`src/rtl/i2c_slave.sv`:
```
// rtl/i2c_slave.sv - I2C target (slave) with synchronised SCL/SDA, 7-bit addressing, byte write/read handshakes
// Optional feature macro: I2C_SLAVE_GEN_CALL_EN (also ACK general-call address 7'h00 with R/W = 0 as a write).
module i2c_slave #(
    parameter int  SYNC_STAGES = 2,
    localparam int DATA_WIDTH  = 8,
    localparam int ADDR_WIDTH  = 7
) (
    input  logic                  clk_i,
    input  logic                  s_rst_i,
    input  logic [ADDR_WIDTH-1:0] self_addr_i,
    input  logic                  scl_i,
    input  logic                  sda_i,
    output logic                  sda_o,
    output logic                  busy_o,
    output logic                  dir_o,
    output logic [DATA_WIDTH-1:0] wr_data_o,
    output logic                  wr_valid_o,
    output logic                  rd_req_o,
    input  logic [DATA_WIDTH-1:0] rd_data_i
);

    // Fewer than two synchroniser flops is never safe, so clamp the depth.
    localparam int STAGES = (SYNC_STAGES < 2) ? 2 : SYNC_STAGES;

    typedef enum logic [2:0] {
        IDLE,
        ADDR,
        ADDR_ACK,
        WRITE,
        WRITE_ACK,
        READ,
        READ_ACK,
        IGNORE
    } state_t;

    logic [STAGES-1:0]     scl_sync_q;
    logic [STAGES-1:0]     sda_sync_q;
    logic                  scl_prev_q;
    logic                  sda_prev_q;

    state_t                state_q, state_d;
    logic [2:0]            bit_cnt_q, bit_cnt_d;
    logic [DATA_WIDTH-1:0] shift_q, shift_d;
    logic                  ack_phase_q, ack_phase_d;
    logic                  sda_q, sda_d;
    logic                  busy_q, busy_d;
    logic                  dir_q, dir_d;
    logic [DATA_WIDTH-1:0] wr_data_q, wr_data_d;
    logic                  wr_valid_q, wr_valid_d;
    logic                  rd_req_q, rd_req_d;

    logic                  scl_s;
    logic                  sda_s;
    logic                  scl_rise;
    logic                  scl_fall;
    logic                  start_det;
    logic                  stop_det;
    logic [DATA_WIDTH-1:0] rx_byte;
    logic                  addr_match;

    // Synchronise the raw bus lines and keep one cycle of history for edge detection.
    always_ff @(posedge clk_i) begin
        if (s_rst_i) begin
            scl_sync_q <= '1;
            sda_sync_q <= '1;
            scl_prev_q <= 1'b1;
            sda_prev_q <= 1'b1;
        end else begin
            scl_sync_q <= {scl_sync_q[STAGES-2:0], scl_i};
            sda_sync_q <= {sda_sync_q[STAGES-2:0], sda_i};
            scl_prev_q <= scl_sync_q[STAGES-1];
            sda_prev_q <= sda_sync_q[STAGES-1];
        end
    end

    assign scl_s     = scl_sync_q[STAGES-1];
    assign sda_s     = sda_sync_q[STAGES-1];
    assign scl_rise  = scl_s & ~scl_prev_q;
    assign scl_fall  = ~scl_s & scl_prev_q;
    assign start_det = scl_s & scl_prev_q & sda_prev_q & ~sda_s;
    assign stop_det  = scl_s & scl_prev_q & ~sda_prev_q & sda_s;
    assign rx_byte   = {shift_q[DATA_WIDTH-2:0], sda_s};

`ifdef I2C_SLAVE_GEN_CALL_EN
    assign addr_match = (rx_byte[7:1] == self_addr_i) ||
                        ((rx_byte[7:1] == 7'h00) && !rx_byte[0]);
`else
    assign addr_match = (rx_byte[7:1] == self_addr_i);
`endif

    // State and output registers.
    always_ff @(posedge clk_i) begin
        if (s_rst_i) begin
            state_q     <= IDLE;
            bit_cnt_q   <= 3'd0;
            shift_q     <= '0;
            ack_phase_q <= 1'b0;
            sda_q       <= 1'b1;
            busy_q      <= 1'b0;
            dir_q       <= 1'b0;
            wr_data_q   <= '0;
            wr_valid_q  <= 1'b0;
            rd_req_q    <= 1'b0;
        end else begin
            state_q     <= state_d;
            bit_cnt_q   <= bit_cnt_d;
            shift_q     <= shift_d;
            ack_phase_q <= ack_phase_d;
            sda_q       <= sda_d;
            busy_q      <= busy_d;
            dir_q       <= dir_d;
            wr_data_q   <= wr_data_d;
            wr_valid_q  <= wr_valid_d;
            rd_req_q    <= rd_req_d;
        end
    end

    // Next-state logic: STOP and START override every state; otherwise bits move on SCL edges.
    // ack_phase marks the second half of an ACK bit (ACK driven, or controller ACK seen).
    always_comb begin
        state_d     = state_q;
        bit_cnt_d   = bit_cnt_q;
        shift_d     = shift_q;
        ack_phase_d = ack_phase_q;
        sda_d       = sda_q;
        busy_d      = busy_q;
        dir_d       = dir_q;
        wr_data_d   = wr_data_q;
        wr_valid_d  = 1'b0;
        rd_req_d    = 1'b0;

        if (stop_det) begin
            state_d     = IDLE;
            sda_d       = 1'b1;
            busy_d      = 1'b0;
            ack_phase_d = 1'b0;
        end else if (start_det) begin
            state_d     = ADDR;
            bit_cnt_d   = 3'd0;
            sda_d       = 1'b1;
            busy_d      = 1'b0;
            ack_phase_d = 1'b0;
        end else begin
            case (state_q)
                ADDR: begin
                    if (scl_rise) begin
                        shift_d = rx_byte;
                        if (bit_cnt_q == 3'd7) begin
                            bit_cnt_d = 3'd0;
                            if (addr_match) begin
                                dir_d       = rx_byte[0];
                                busy_d      = 1'b1;
                                ack_phase_d = 1'b0;
                                state_d     = ADDR_ACK;
                            end else begin
                                state_d = IGNORE;
                            end
                        end else begin
                            bit_cnt_d = bit_cnt_q + 3'd1;
                        end
                    end
                end
                ADDR_ACK: begin
                    if (scl_fall) begin
                        if (!ack_phase_q) begin
                            sda_d       = 1'b0;
                            ack_phase_d = 1'b1;
                        end else begin
                            ack_phase_d = 1'b0;
                            bit_cnt_d   = 3'd0;
                            if (dir_q) begin
                                state_d = READ;
                                shift_d = rd_data_i;
                                sda_d   = rd_data_i[7];
                            end else begin
                                state_d = WRITE;
                                sda_d   = 1'b1;
                            end
                        end
                    end else if (scl_rise && ack_phase_q && dir_q) begin
                        rd_req_d = 1'b1;
                    end
                end
                WRITE: begin
                    if (scl_rise) begin
                        shift_d = rx_byte;
                        if (bit_cnt_q == 3'd7) begin
                            wr_data_d   = rx_byte;
                            wr_valid_d  = 1'b1;
                            bit_cnt_d   = 3'd0;
                            ack_phase_d = 1'b0;
                            state_d     = WRITE_ACK;
                        end else begin
                            bit_cnt_d = bit_cnt_q + 3'd1;
                        end
                    end
                end
                WRITE_ACK: begin
                    if (scl_fall) begin
                        if (!ack_phase_q) begin
                            sda_d       = 1'b0;
                            ack_phase_d = 1'b1;
                        end else begin
                            sda_d       = 1'b1;
                            ack_phase_d = 1'b0;
                            bit_cnt_d   = 3'd0;
                            state_d     = WRITE;
                        end
                    end
                end
                READ: begin
                    if (scl_fall) begin
                        if (bit_cnt_q == 3'd7) begin
                            sda_d       = 1'b1;
                            bit_cnt_d   = 3'd0;
                            ack_phase_d = 1'b0;
                            state_d     = READ_ACK;
                        end else begin
                            sda_d     = shift_q[DATA_WIDTH-2];
                            shift_d   = {shift_q[DATA_WIDTH-2:0], 1'b0};
                            bit_cnt_d = bit_cnt_q + 3'd1;
                        end
                    end
                end
                READ_ACK: begin
                    if (scl_rise && !ack_phase_q) begin
                        if (sda_s) begin
                            state_d = IGNORE;
                            sda_d   = 1'b1;
                            busy_d  = 1'b0;
                        end else begin
                            rd_req_d    = 1'b1;
                            ack_phase_d = 1'b1;
                        end
                    end else if (scl_fall && ack_phase_q) begin
                        ack_phase_d = 1'b0;
                        bit_cnt_d   = 3'd0;
                        shift_d     = rd_data_i;
                        sda_d       = rd_data_i[7];
                        state_d     = READ;
                    end
                end
                default: begin
                    sda_d = 1'b1;
                end
            endcase
        end
    end

    assign sda_o      = sda_q;
    assign busy_o     = busy_q;
    assign dir_o      = dir_q;
    assign wr_data_o  = wr_data_q;
    assign wr_valid_o = wr_valid_q;
    assign rd_req_o   = rd_req_q;

endmodule

```
`config.mk`:
```
export PLATFORM = asap7
export DESIGN_NAME = i2c_slave
export DESIGN_NICKNAME = d
export VERILOG_FILES = /design/src/rtl/i2c_slave.sv
export SDC_FILE = /design/constraint.sdc
export NUM_CORES = 1
export LEC_CHECK = 0
export ABC_AREA = 1
export BUFFER_PORTS_ARGS = -buffer_cell BUFx2_ASAP7_75t_R
export CORE_MARGIN = 1.5
export CORE_UTILIZATION = 50
export CORNER = TC
export CTS_BUF_LIST = BUFx16f_ASAP7_75t_R
export CTS_CLUSTER_DIAMETER = 10
export DETAILED_ROUTE_END_ITERATION = 7
export PLACE_DENSITY = 0.7
export SLEW_MARGIN = 20
export SYNTH_ARGS = -nofsm -noshare
export SYNTH_HDL_FRONTEND = slang
export SYNTH_SLANG_ARGS = --single-unit
```
`constraint.sdc`:
```
# times in ps, capacitances in fF
create_clock -name clk_i -period 320 [get_ports clk_i]
set_clock_uncertainty 5 [all_clocks]
set_input_delay 64 -clock clk_i [delete_from_list [all_inputs] [get_ports clk_i]]
set_output_delay 64 -clock clk_i [all_outputs]
set_load 1 [all_outputs]
```
* Yosys cells after proc, flatten, opt, wreduce, memory -nomap -nowiden
Index checks and enable logic that the tools add are counted.
** Storage, ports and cells
- Bits in registers :: 33
** Operators by class
- Reduce and logical (&&, ||, !) cells :: 25
- Muxes and demuxes :: 70
- Bitwise logic cells :: 16
- Add/sub/neg operators :: 1
- Equal/unequal tests :: 47
** Operators by type and width (count)
- $mux 3 :: 23
- $mux 7 :: 8
- $ne 3x3->1 const B :: 15
- $ne 2x2->1 const B :: 17
- $mux 1 :: 32
- $pmux 7 s4 :: 1
- $reduce_and 13->1 :: 2
- $pmux 3 s6 :: 1
- $reduce_and 6->1 :: 3
- $eq 3x3->1 const B :: 4
- $pmux 3 s4 :: 1
- $reduce_and 11->1 :: 1
- $pmux 1 s5 :: 2
- $reduce_bool 5->1 :: 2
- $ne 3x1->1 const B :: 3
- $not 1->1 :: 9
- $reduce_and 9->1 :: 1
- $ne 4x4->1 const B :: 2
- $reduce_and 8->1 :: 1
- $and 1x1->1 :: 7
- $eq 7x7->1 :: 1
- $reduce_bool 7->1 :: 1
- $eq 3x2->1 const B :: 2
- $reduce_bool 6->1 :: 1
- 12 further kinds :: 19

* Longest topological paths before layout
Gate-level depths: netlist of the first run.
- Word-level depth :: 7
- Gate-level depth with buffers :: 12
- Depth with buffers taken out :: 10

* Least setup slack after synthesis of the first run
OpenSTA, ideal clock, no wires.
- Kind :: register -> register
- Start :: register state_q[1]
- End :: register shift_q[6]
- Setup time :: 20.7 ps
- Data arrival time :: 268.5 ps
- Period minus slack after synthesis :: 294.2 ps
- Cell stages (with the launch flop) :: 12
- Slack :: 25.8 ps
- Cells stage by stage :: DFFHQNx1 > INVx4 > AO21x1 > BUFx6f > NAND2x2 > NAND2x1 > NOR2x1 > INVx2 > NOR2x2 > INVx8 > OAI21x1 > AOI21x1
** Between the ends
- Word-level cells in the longest chain between the ends :: 4
- Elaborated cells on any way between the ends :: 17
** RTL lines
- start, declared :: RTL line 41 : state_t state_q, state_d;
- start signal, assigned :: RTL line 105 : state_q <= state_d;
- $eq 3x2->1 / $eq 3x1->1 (equally long branches) :: RTL line 144 : case (state_q)
- $reduce_or 2->1 (no line)
- $ne 2x1->1 (no line) / $reduce_bool 4->1 (equally long branches)
- $reduce_and 11->1 (no line)
- end signal, assigned :: RTL line 107 : shift_q <= shift_d;
- end, declared :: RTL line 43 : logic [DATA_WIDTH-1:0] shift_q, shift_d;
Parallel ways exist; a longest one is shown, timed or not.
A chain may end at the register's enable or synchronous reset.

* Worst setup path in the final report of the first run
- Start :: register state_q[0]
- End :: register shift_q[2]
Same word-level chain as after synthesis.

==> flow_summary.yaml, run 1 <==
yosys:
  netlist_area_sq_um: 37.4
  synth_top_area_share_pct: 25.7
  syn_area_per_cell_sq_um: 0.121
  synth-seq-cells: 33
  ys_warn_count: 1
  ys_types: 34
  synth.area.top_cells: "DFFHQNx1 (26%), NAND2x1 (12%), NOR2x1 (9.1%)"
  yosysTopAreaCell: "DFFHQNx1"
  synth_fp_nets: 327
  yosysSeqAreaShare_pct: 25.7
  syn-instance-count: 308
place:
  hpwl_microns: 561
  gp_congestion: 0.578
  portBuffers: 31
worst_setup_path:
  r2r_slack_ps: 11
  worstSetupEndpointType: "register"
  critPathRequiredTime_ps: 349
  rr_endpoint: "shift_q[2]"
  rr_startpoint: "state_q[0]"
  cp_num_buf_inv: 2
  cp_cell_sequence: "BUFx3, NAND2x2, NOR2x2, NAND2x1, OA21x2, AND2x4, INVx5, OAI21x1, AOI21x1"
  cp-start-kind: "register"
  path_max_fanout: 8
  critPathArrivalTime_ps: 338
  slowest_delay_ps: 76
  ff2ff_path_depth: 9
  crit_slowest_cell: "DFFHQNx2"
  cp_top_family: "simple AND/OR/NAND/NOR gates"
  critical_path_class: "reg2reg"
detailed_routing:
  drt-vias-per-instance: 6.12
  routed_wl_microns: 682
  first_iter_violations: 34
  remaining_drc_errors: 0
  dr.pass1.iters: 3
  wl_per_cell_microns: 1.67
  vias: 2498
  ant_nets: 0
sta:
  setup_viol: 0
  fin_tns_setup_ps: 0
  slew_viol_final: 0
  fmax_mhz: 3240
  period_needed_ps: 309
  relSlewSlack_pct: 72.6
  grt_setup_unrepaired: "false"
  worst_slew_pin_slew_ps: 87.7
  hold_viol_final: 0
  finalCritPeriodShare_pct: 96.6
global_route:
  grt_max_degree: 17
  grt_use_total_pct: 6.33
  grt_pass1_vias: 2365
  grt_overflow: 0
  grt_pass1_wl_microns: 1130
cts:
  cts.clk_slew.worst_paths_ps: 11
  cts_max_path_buffers: 2
  h-tree-depth: 2
  cts_num_sinks: 33
  cts_tree: "done"
  cts-buffers-inserted: 5
  cts_root_buf: "BUFx16f"
  insertion_delay_ps: 41
worst_hold_path:
  min_to: "sda_sync_q[1]"
  hold_class: "reg2reg"
  min_path_cells: 1
  holdCritStartpoint: "sda_sync_q[0]"
floorplan:
  initial_core_util_pct: 52.1
  row_count: 31
  die_x_microns: 11.7
  die_area_sq_um: 136
  pin_count: 32
  core_sq_um: 71.9
  die_h_microns: 11.7
cells_and_area:
  drive_above_1_share_pct: 29.8
  nets: 364
  fillers: 380
  n_antenna_cell: 0
  syn_to_final_growth_pct: 14.4
power:
  power.share.clock_pct: 28.0
  p_int_uw: 396
  p_switching_uw: 293
  p_seq_share_pct: 24.8
  power_uw: 689
  power_leakage_uw: 0.0400
  irDropWorstVdd_uv: 6090
  p_sw_share_pct: 42.5
  comb_power_share_pct: 47.3
  power_density_nw_per_um2: 16100
run_status:
  status: "completed"
run:
  maxCapViolCount: 0
[power by group through the flow]
stage               Combinational (uW)  Sequential, uW  Clock, uW
floorplan                          309             169          0
global placement                   324             173          0
detailed placement                 326             173          0
CTS                                327             170        194
global route                       342             172        198
finish                             326             171        193
[sequential cells by signal, indices dropped and copies added (netlist names)]
name         flops
sda_sync_q       2
shift_q          7
bit_cnt_q        3
state_q          3
sda_prev_q       1
scl_sync_q       2
ack_phase_q      1
sda_o            1
dir_o            1
rd_req_o         1
busy_o           1
wr_valid_o       1
wr_data_o        8
scl_prev_q       1
[kinds of logic (layout without fill, tap and decap cells)]
kind of cell / after synthesis / in the layout / share of synthesized area (%)
buffers and inverters: 58 / 96 / 11.5
AOI/OAI and AO/OA: 72 / 72 / 21.7
DFF: 33 / 33 / 25.7
and+or+nand+nor: 137 / 137 / 37.6
xor gates and xnor gates: 8 / 8 / 3.43
[metrics by stage]
step	util [%]	instances	setup WS (ps)	instance area [sq um]	hold slack [ps]
6_report	59.5	408	11.0	42.8	41.6
5_1_grt	59.5	408	0.249	42.8	42.9
4_1_cts	59.5	408	8.57	42.8	41.8
3_5_place_dp	56.6	400	11.4	40.7	41.5
3_3_place_gp	56.6	400	12.8	40.7	41.3
2_1_floorplan	-	308	25.8	37.4	40.7
[final cells by class]
| cell class | instances | area [sq um] | area share (%) |
|---|---|---|---|
| repair buffers | 42 | 3.22 | 7.53 |
| clock buffers | 6 | 1.92 | 4.50 |
| clock inverters | 2 | 0.175 | 0.409 |
| flip-flops and latches | 33 | 9.65 | 22.6 |
| well taps | 62 | 1.81 | 4.22 |
| multi-input cells | 217 | 23.5 | 54.9 |
| inverters | 46 | 2.51 | 5.86 |
[worst register-to-register path: cells and delay by family (launching register included)]
kind / cells / stage delay [ps]
compound gates: 3 / 59
buf+inv: 2 / 57
simple gates: 4 / 107
flops: 1 / 76
[repair_timing]
item                                   CTS  global route
endpoints found under the hold margin    0             0
hold buffers                             0             0
resized for setup                        0             2
setup endpoints to repair                0             7
setup buffers                            0             0
[Yosys cell counts (all sizes together)]
library cell	n
AO32	1
AOI21	26
AND4	1
NAND3	12
BUF	12
AND2	6
NOR3	4
OA211	9
AO21	11
OR4	2
INV	46
XOR2	7
NAND2	60
AND3	5
OAI21	22
AOI221	1
XNOR2	1
OR2	2
NOR2	42
OA21	2
OR3	3
DFFHQN	33
[layer usage]
layer  global-route usage (%)  wire length, microns  vias to the layer above
M7                          0                     0                        -
M6                          0                     0                        0
M5                       2.03                    28                        0
M4                       1.41                    36                       33
M3                       12.2                   327                       91
M2                       15.1                   289                     1321
M1                          -                     -                     1053
[worst max path at each step]
stage                     startpoint    endpoint  slack (ps)  depth (start not counted)
after floorplan           state_q[1]  shift_q[6]          26                         11
after global placement    state_q[0]  shift_q[3]          13                          9
after detailed placement  state_q[0]  shift_q[2]          11                          9
after CTS                 state_q[0]  shift_q[2]           9                          9
after global routing      state_q[0]  shift_q[2]         0.2                          9
final                     state_q[0]  shift_q[2]          11                          9
[cell usage in the layout (no fill, tap or decap), drive strengths merged]
cell type,Yosys,routed
AND2,6,6
NOR3,4,4
NOR2,42,42
DFFHQN,33,33
OA21,2,2
AND4,1,1
NAND2,60,60
AND3,5,5
AOI221,1,1
AO32,1,1
AO21,11,11
BUF,12,48
OR4,2,2
XOR2,7,7
XNOR2,1,1
AOI21,26,26
OR2,2,2
OR3,3,3
INV,46,48
NAND3,12,12
OAI21,22,22
OA211,9,9
(Power assumes the default switching activity.)
==> inputs of run 2 (changes only) <==
Settings changed: RECOVER_POWER set to 100.
==> run 2 against run 1 <==
Fmax stayed put. Highest routed layer unchanged. First-iteration DRC count stayed put. Die area is the same. Final area barely moved.
==> flow_summary.yaml, run 2 (synthesis results as in run 1) <==
run_status:
  status: "completed"
global_route:
  grt_use_total_pct: 6.33
  grt_pass1_vias: 2365
  grt_pass1_wl_microns: 1130
  grt_max_degree: 17
  grt_overflow: 0
cells_and_area:
  layout_commonest_cell: "NAND2x1"
  largest_reg_flops: 8
  mostFrequentLayoutCells: "NAND2x1 (51), NOR2x1 (39), INVx1 (35)"
  multi_input_area_sq_um: 23.5
  nets: 364
  drive_above_1_share_pct: 29.8
  seqCellArea_sq_um: 9.65
  finalInstanceArea_sq_um: 42.8
  syn_to_final_growth_pct: 14.3
  fillers: 381
  n_antenna_cell: 0
power:
  irDropWorstVdd_uv: 6090
  power_leakage_uw: 0.0400
  power_density_nw_per_um2: 16100
sta:
  relSlewSlack_pct: 72.6
  finalCritPeriodShare_pct: 96.6
  worst_slew_pin_slew_ps: 87.7
  grt_setup_unrepaired: "false"
  period_needed_ps: 309
  setup_viol: 0
  fmax_mhz: 3240
  layout_setup_ws_ps: 11.0
  slew_viol_final: 0
  hold_viol_final: 0
  fin_tns_setup_ps: 0
worst_setup_path:
  rr_startpoint: "state_q[0]"
  rr_endpoint: "shift_q[2]"
  crit_slowest_cell: "DFFHQNx2"
  critical_path_class: "reg2reg"
  critPathLaunch: "state_q[0]"
  path_max_fanout: 8
  worstSetupEndpointType: "register"
  endpoint: "shift_q[2]"
  r2r_slack_ps: 11
  cp-start-kind: "register"
  cp_cell_sequence: "BUFx3, NAND2x2, NOR2x2, NAND2x1, OA21x2, AND2x4, INVx5, OAI21x1, AOI21x1"
  critical_path_cell_count: 9
  cp_num_buf_inv: 2
  ff2ff_path_depth: 9
  critPathArrivalTime_ps: 338
  cp_top_family: "simple AND/OR/NAND/NOR gates"
  slowest_delay_ps: 76
  critPathRequiredTime_ps: 349
cts:
  insertion_delay_ps: 41
  cts_hold_buffers: 0
  h-tree-depth: 2
  cts_root_buf: "BUFx16f"
  cts_num_sinks: 33
  cts_max_path_buffers: 2
  cts_tree: "done"
  cts-buffers-inserted: 5
  cts.clk_slew.worst_paths_ps: 11
  cts_resized: 0
  post-cts-setup-buffers: 0
place:
  gp_congestion: 0.578
  postPlaceCellArea_sq_um: 40.7
  portBuffers: 31
  place_worst_setup_slack_ps: 11.4
  hpwl_microns: 561
floorplan:
  pin_count: 32
  core_sq_um: 71.9
  die_area_sq_um: 136
  die_h_microns: 11.7
  row_count: 31
  initial_core_util_pct: 52.1
  die_x_microns: 11.7
detailed_routing:
  dr.pass1.iters: 3
  ant_nets: 0
  remaining_drc_errors: 0
  wl_per_cell_microns: 1.67
  routed_wl_microns: 683
  drt-vias-per-instance: 6.13
  first_iter_violations: 34
  vias: 2499
worst_hold_path:
  hold_class: "reg2reg"
  holdCritStartpoint: "sda_sync_q[0]"
run:
  maxCapViolCount: 0
==> run 2: cell types whose count changed in the layout (fill, tap and decap cells not counted) <==
| cell | before | now |
|---|---|---|
| BUFx3 | 11 | 10 |
| BUFx2 | 31 | 32 |
==> run 2: cell type report <==
type / instances / area share, %
clock buffers: 6 / 4.50
flip-flops and latches: 33 / 22.6
inverters: 46 / 5.86
well taps: 62 / 4.23
multi-input cells: 217 / 54.9
clock inverters: 2 / 0.409
repair buffers: 42 / 7.50
==> run 2: power by group <==
part	switching [uW]	internal, uW
Sequential	19.9	151
Clock	60.9	132
Combinational	212	113
Total	293	396
==> run 2: per-stage QoR <==
step           std cells  total power (uW)  hold slack, ps  utilization, %
2_1_floorplan        308               478            40.7               -
3_3_place_gp         400               497            41.3            56.6
3_5_place_dp         400               499            41.5            56.6
4_1_cts              408               692            41.8            59.5
5_1_grt              408               712            42.9            59.5
6_report             408               689            41.6            59.5
==> run 2: worst min-delay path by stage <==
stage,end,depth (start not counted)
finish,sda_sync_q[1],1
global route,sda_sync_q[0],2
CTS,sda_sync_q[0],2
detailed placement,sda_sync_q[1],1
global placement,sda_sync_q[1],1
floorplan,scl_sync_q[1],1
==> run 2: routing by layer <==
layer / global-route usage [%] / routed length [microns]
M2: 15.1 / 290
M3: 12.2 / 327
M4: 1.41 / 36
M5: 2.03 / 28
M6: 0 / 0
M7: 0 / 0
==> inputs of run 3 (changes only) <==
Settings changed: REMOVE_ABC_BUFFERS set to 1.
==> run 3 against run 2 <==
Fmax about the same. Global-route usage up 0.065 points. Non-clock buffer count unchanged. Combinational power up 3%. Clock power down 3%. Critical path depth unchanged. Die area unchanged. Total power up 0.28%. Critical endpoint is now shift_q[0]. Largest power group unchanged. Highest routed layer unchanged.
==> flow_summary.yaml, run 3 (synthesis results as in run 1) <==
run:
  maxCapViolCount: 0
cts:
  insertion_delay_ps: 41
  cts_tree: "done"
  cts_num_sinks: 33
  cts_root_buf: "BUFx16f"
  post-cts-setup-buffers: 0
  cts_hold_buffers: 0
  cts-buffers-inserted: 5
  cts.clk_slew.worst_paths_ps: 12
  cts_max_path_buffers: 2
  h-tree-depth: 2
  cts_resized: 0
cells_and_area:
  largest_reg_flops: 8
  syn_to_final_growth_pct: 14.3
  fillers: 405
  mostFrequentLayoutCells: "NAND2x1 (51), NOR2x1 (39), INVx1 (35), BUFx2 (35), DFFHQNx1 (33)"
  finalInstanceArea_sq_um: 42.8
  layout_commonest_cell: "NAND2x1"
  utilization_pct: 59.5
  nets: 364
  drive_above_1_share_pct: 29.2
  n_antenna_cell: 0
place:
  place_worst_setup_slack_ps: 15.1
  hpwl_microns: 557
  gp_congestion: 0.588
  postPlaceCellArea_sq_um: 40.8
  portBuffers: 31
detailed_routing:
  dr.pass1.iters: 4
  remaining_drc_errors: 0
  routed_wl_microns: 698
  vias: 2591
  ant_nets: 0
  wl_m3_microns: 329
  route.m4.wl_microns: 60
  first_iter_violations: 49
  wl_per_cell_microns: 1.71
  wl_m2_microns: 277
  drt-vias-per-instance: 6.35
sta:
  hold_viol_final: 0
  layout_setup_ws_ps: 11.2
  grt_setup_unrepaired: "false"
  slew_viol_final: 0
  worst_slew_pin_slew_ps: 88.3
  fmax_mhz: 3240
  finalCritPeriodShare_pct: 96.5
  period_needed_ps: 309
  setup_viol: 0
  relSlewSlack_pct: 72.4
floorplan:
  row_count: 31
  die_area_sq_um: 136
  die_x_microns: 11.7
  core_sq_um: 71.9
  die_h_microns: 11.7
  pin_count: 32
  initial_core_util_pct: 52.1
global_route:
  grt_use_total_pct: 6.40
  grt_pass1_wl_microns: 1130
  grt_pass1_vias: 2438
  grt_overflow: 0
  grt_max_degree: 17
power:
  p_int_uw: 398
  p_seq_share_pct: 24.2
  power_density_nw_per_um2: 16200
  power_leakage_uw: 0.0399
  irDropWorstVdd_uv: 4160
  p_sw_share_pct: 42.4
  power_uw: 691
  comb_power_share_pct: 48.5
  p_switching_uw: 293
  power.share.clock_pct: 27.2
worst_setup_path:
  path_max_fanout: 8
  cp-start-kind: "register"
  critPathRequiredTime_ps: 347
  worstSetupEndpointType: "register"
  critPathArrivalTime_ps: 336
  critical_path_class: "reg2reg"
run_status:
  status: "completed"
worst_hold_path:
  hold_class: "reg2reg"
-- run 3: layout make-up --
| type | instances | area (sq um) | area share (%) |
|---|---|---|---|
| Inverter | 46 | 2.51 | 5.86 |
| Timing Repair Buffer | 42 | 3.28 | 7.67 |
| Clock inverter | 2 | 0.131 | 0.307 |
| Clock buffer | 6 | 1.92 | 4.50 |
| Tap cell | 62 | 1.81 | 4.23 |
| Sequential cell | 33 | 9.62 | 22.5 |
| Multi-Input combinational cell | 217 | 23.5 | 54.9 |
-- run 3: path summary, 6_finish.rpt --
| path | from | to | slack (ps) | cells past startpoint |
|---|---|---|---|---|
| setup reg to reg | state_q[1] | shift_q[0] | 11 | 9 |
| setup / recovery | state_q[1] | shift_q[0] | 11 | 9 |
| hold reg to reg | scl_sync_q[0] | scl_sync_q[1] | 41 | 1 |
| hold / removal | scl_sync_q[0] | scl_sync_q[1] | 41 | 1 |
-- run 3: stage by stage --
step	std cells	TNS (ps)	hold slack, ps
6_report	408	0	40.8
5_1_grt	408	0	41.7
4_1_cts	408	0	41.0
3_5_place_dp	400	0	41.0
3_3_place_gp	400	0	41.1
2_1_floorplan	296	-207	40.7
-- run 3: metal layers --
| metal | up-vias | part of all wire, % | track usage (%) |
|---|---|---|---|
| M6 | 0 | 0 | 0 |
| M7 | - | 0 | 0 |
| M2 | 1376 | 40 | 15.0 |
| M5 | 0 | 4.4 | 2.21 |
| M4 | 32 | 8.6 | 1.53 |
| M3 | 130 | 47 | 12.3 |
| M1 | 1053 | - | - |
-- run 3: power by group through the flow --
stage                     clock, uW  sequential [uW]  combinational [uW]
after global placement            0              170                 335
after CTS                       189              168                 337
after detailed placement          0              170                 336
after global routing            193              169                 350
final                           188              167                 336
after floorplan                   0              181                 276
-- run 3: worst max-delay path: stages (launching register included) --
cell and delay (ps):
DFFHQNx1 83, INVx4 26, NAND2x2 29, NOR2x2 21
NAND2x1 22, OA21x2 30, AND2x4 33, INVx5 18
OAI21x1 17, AOI21x1 11
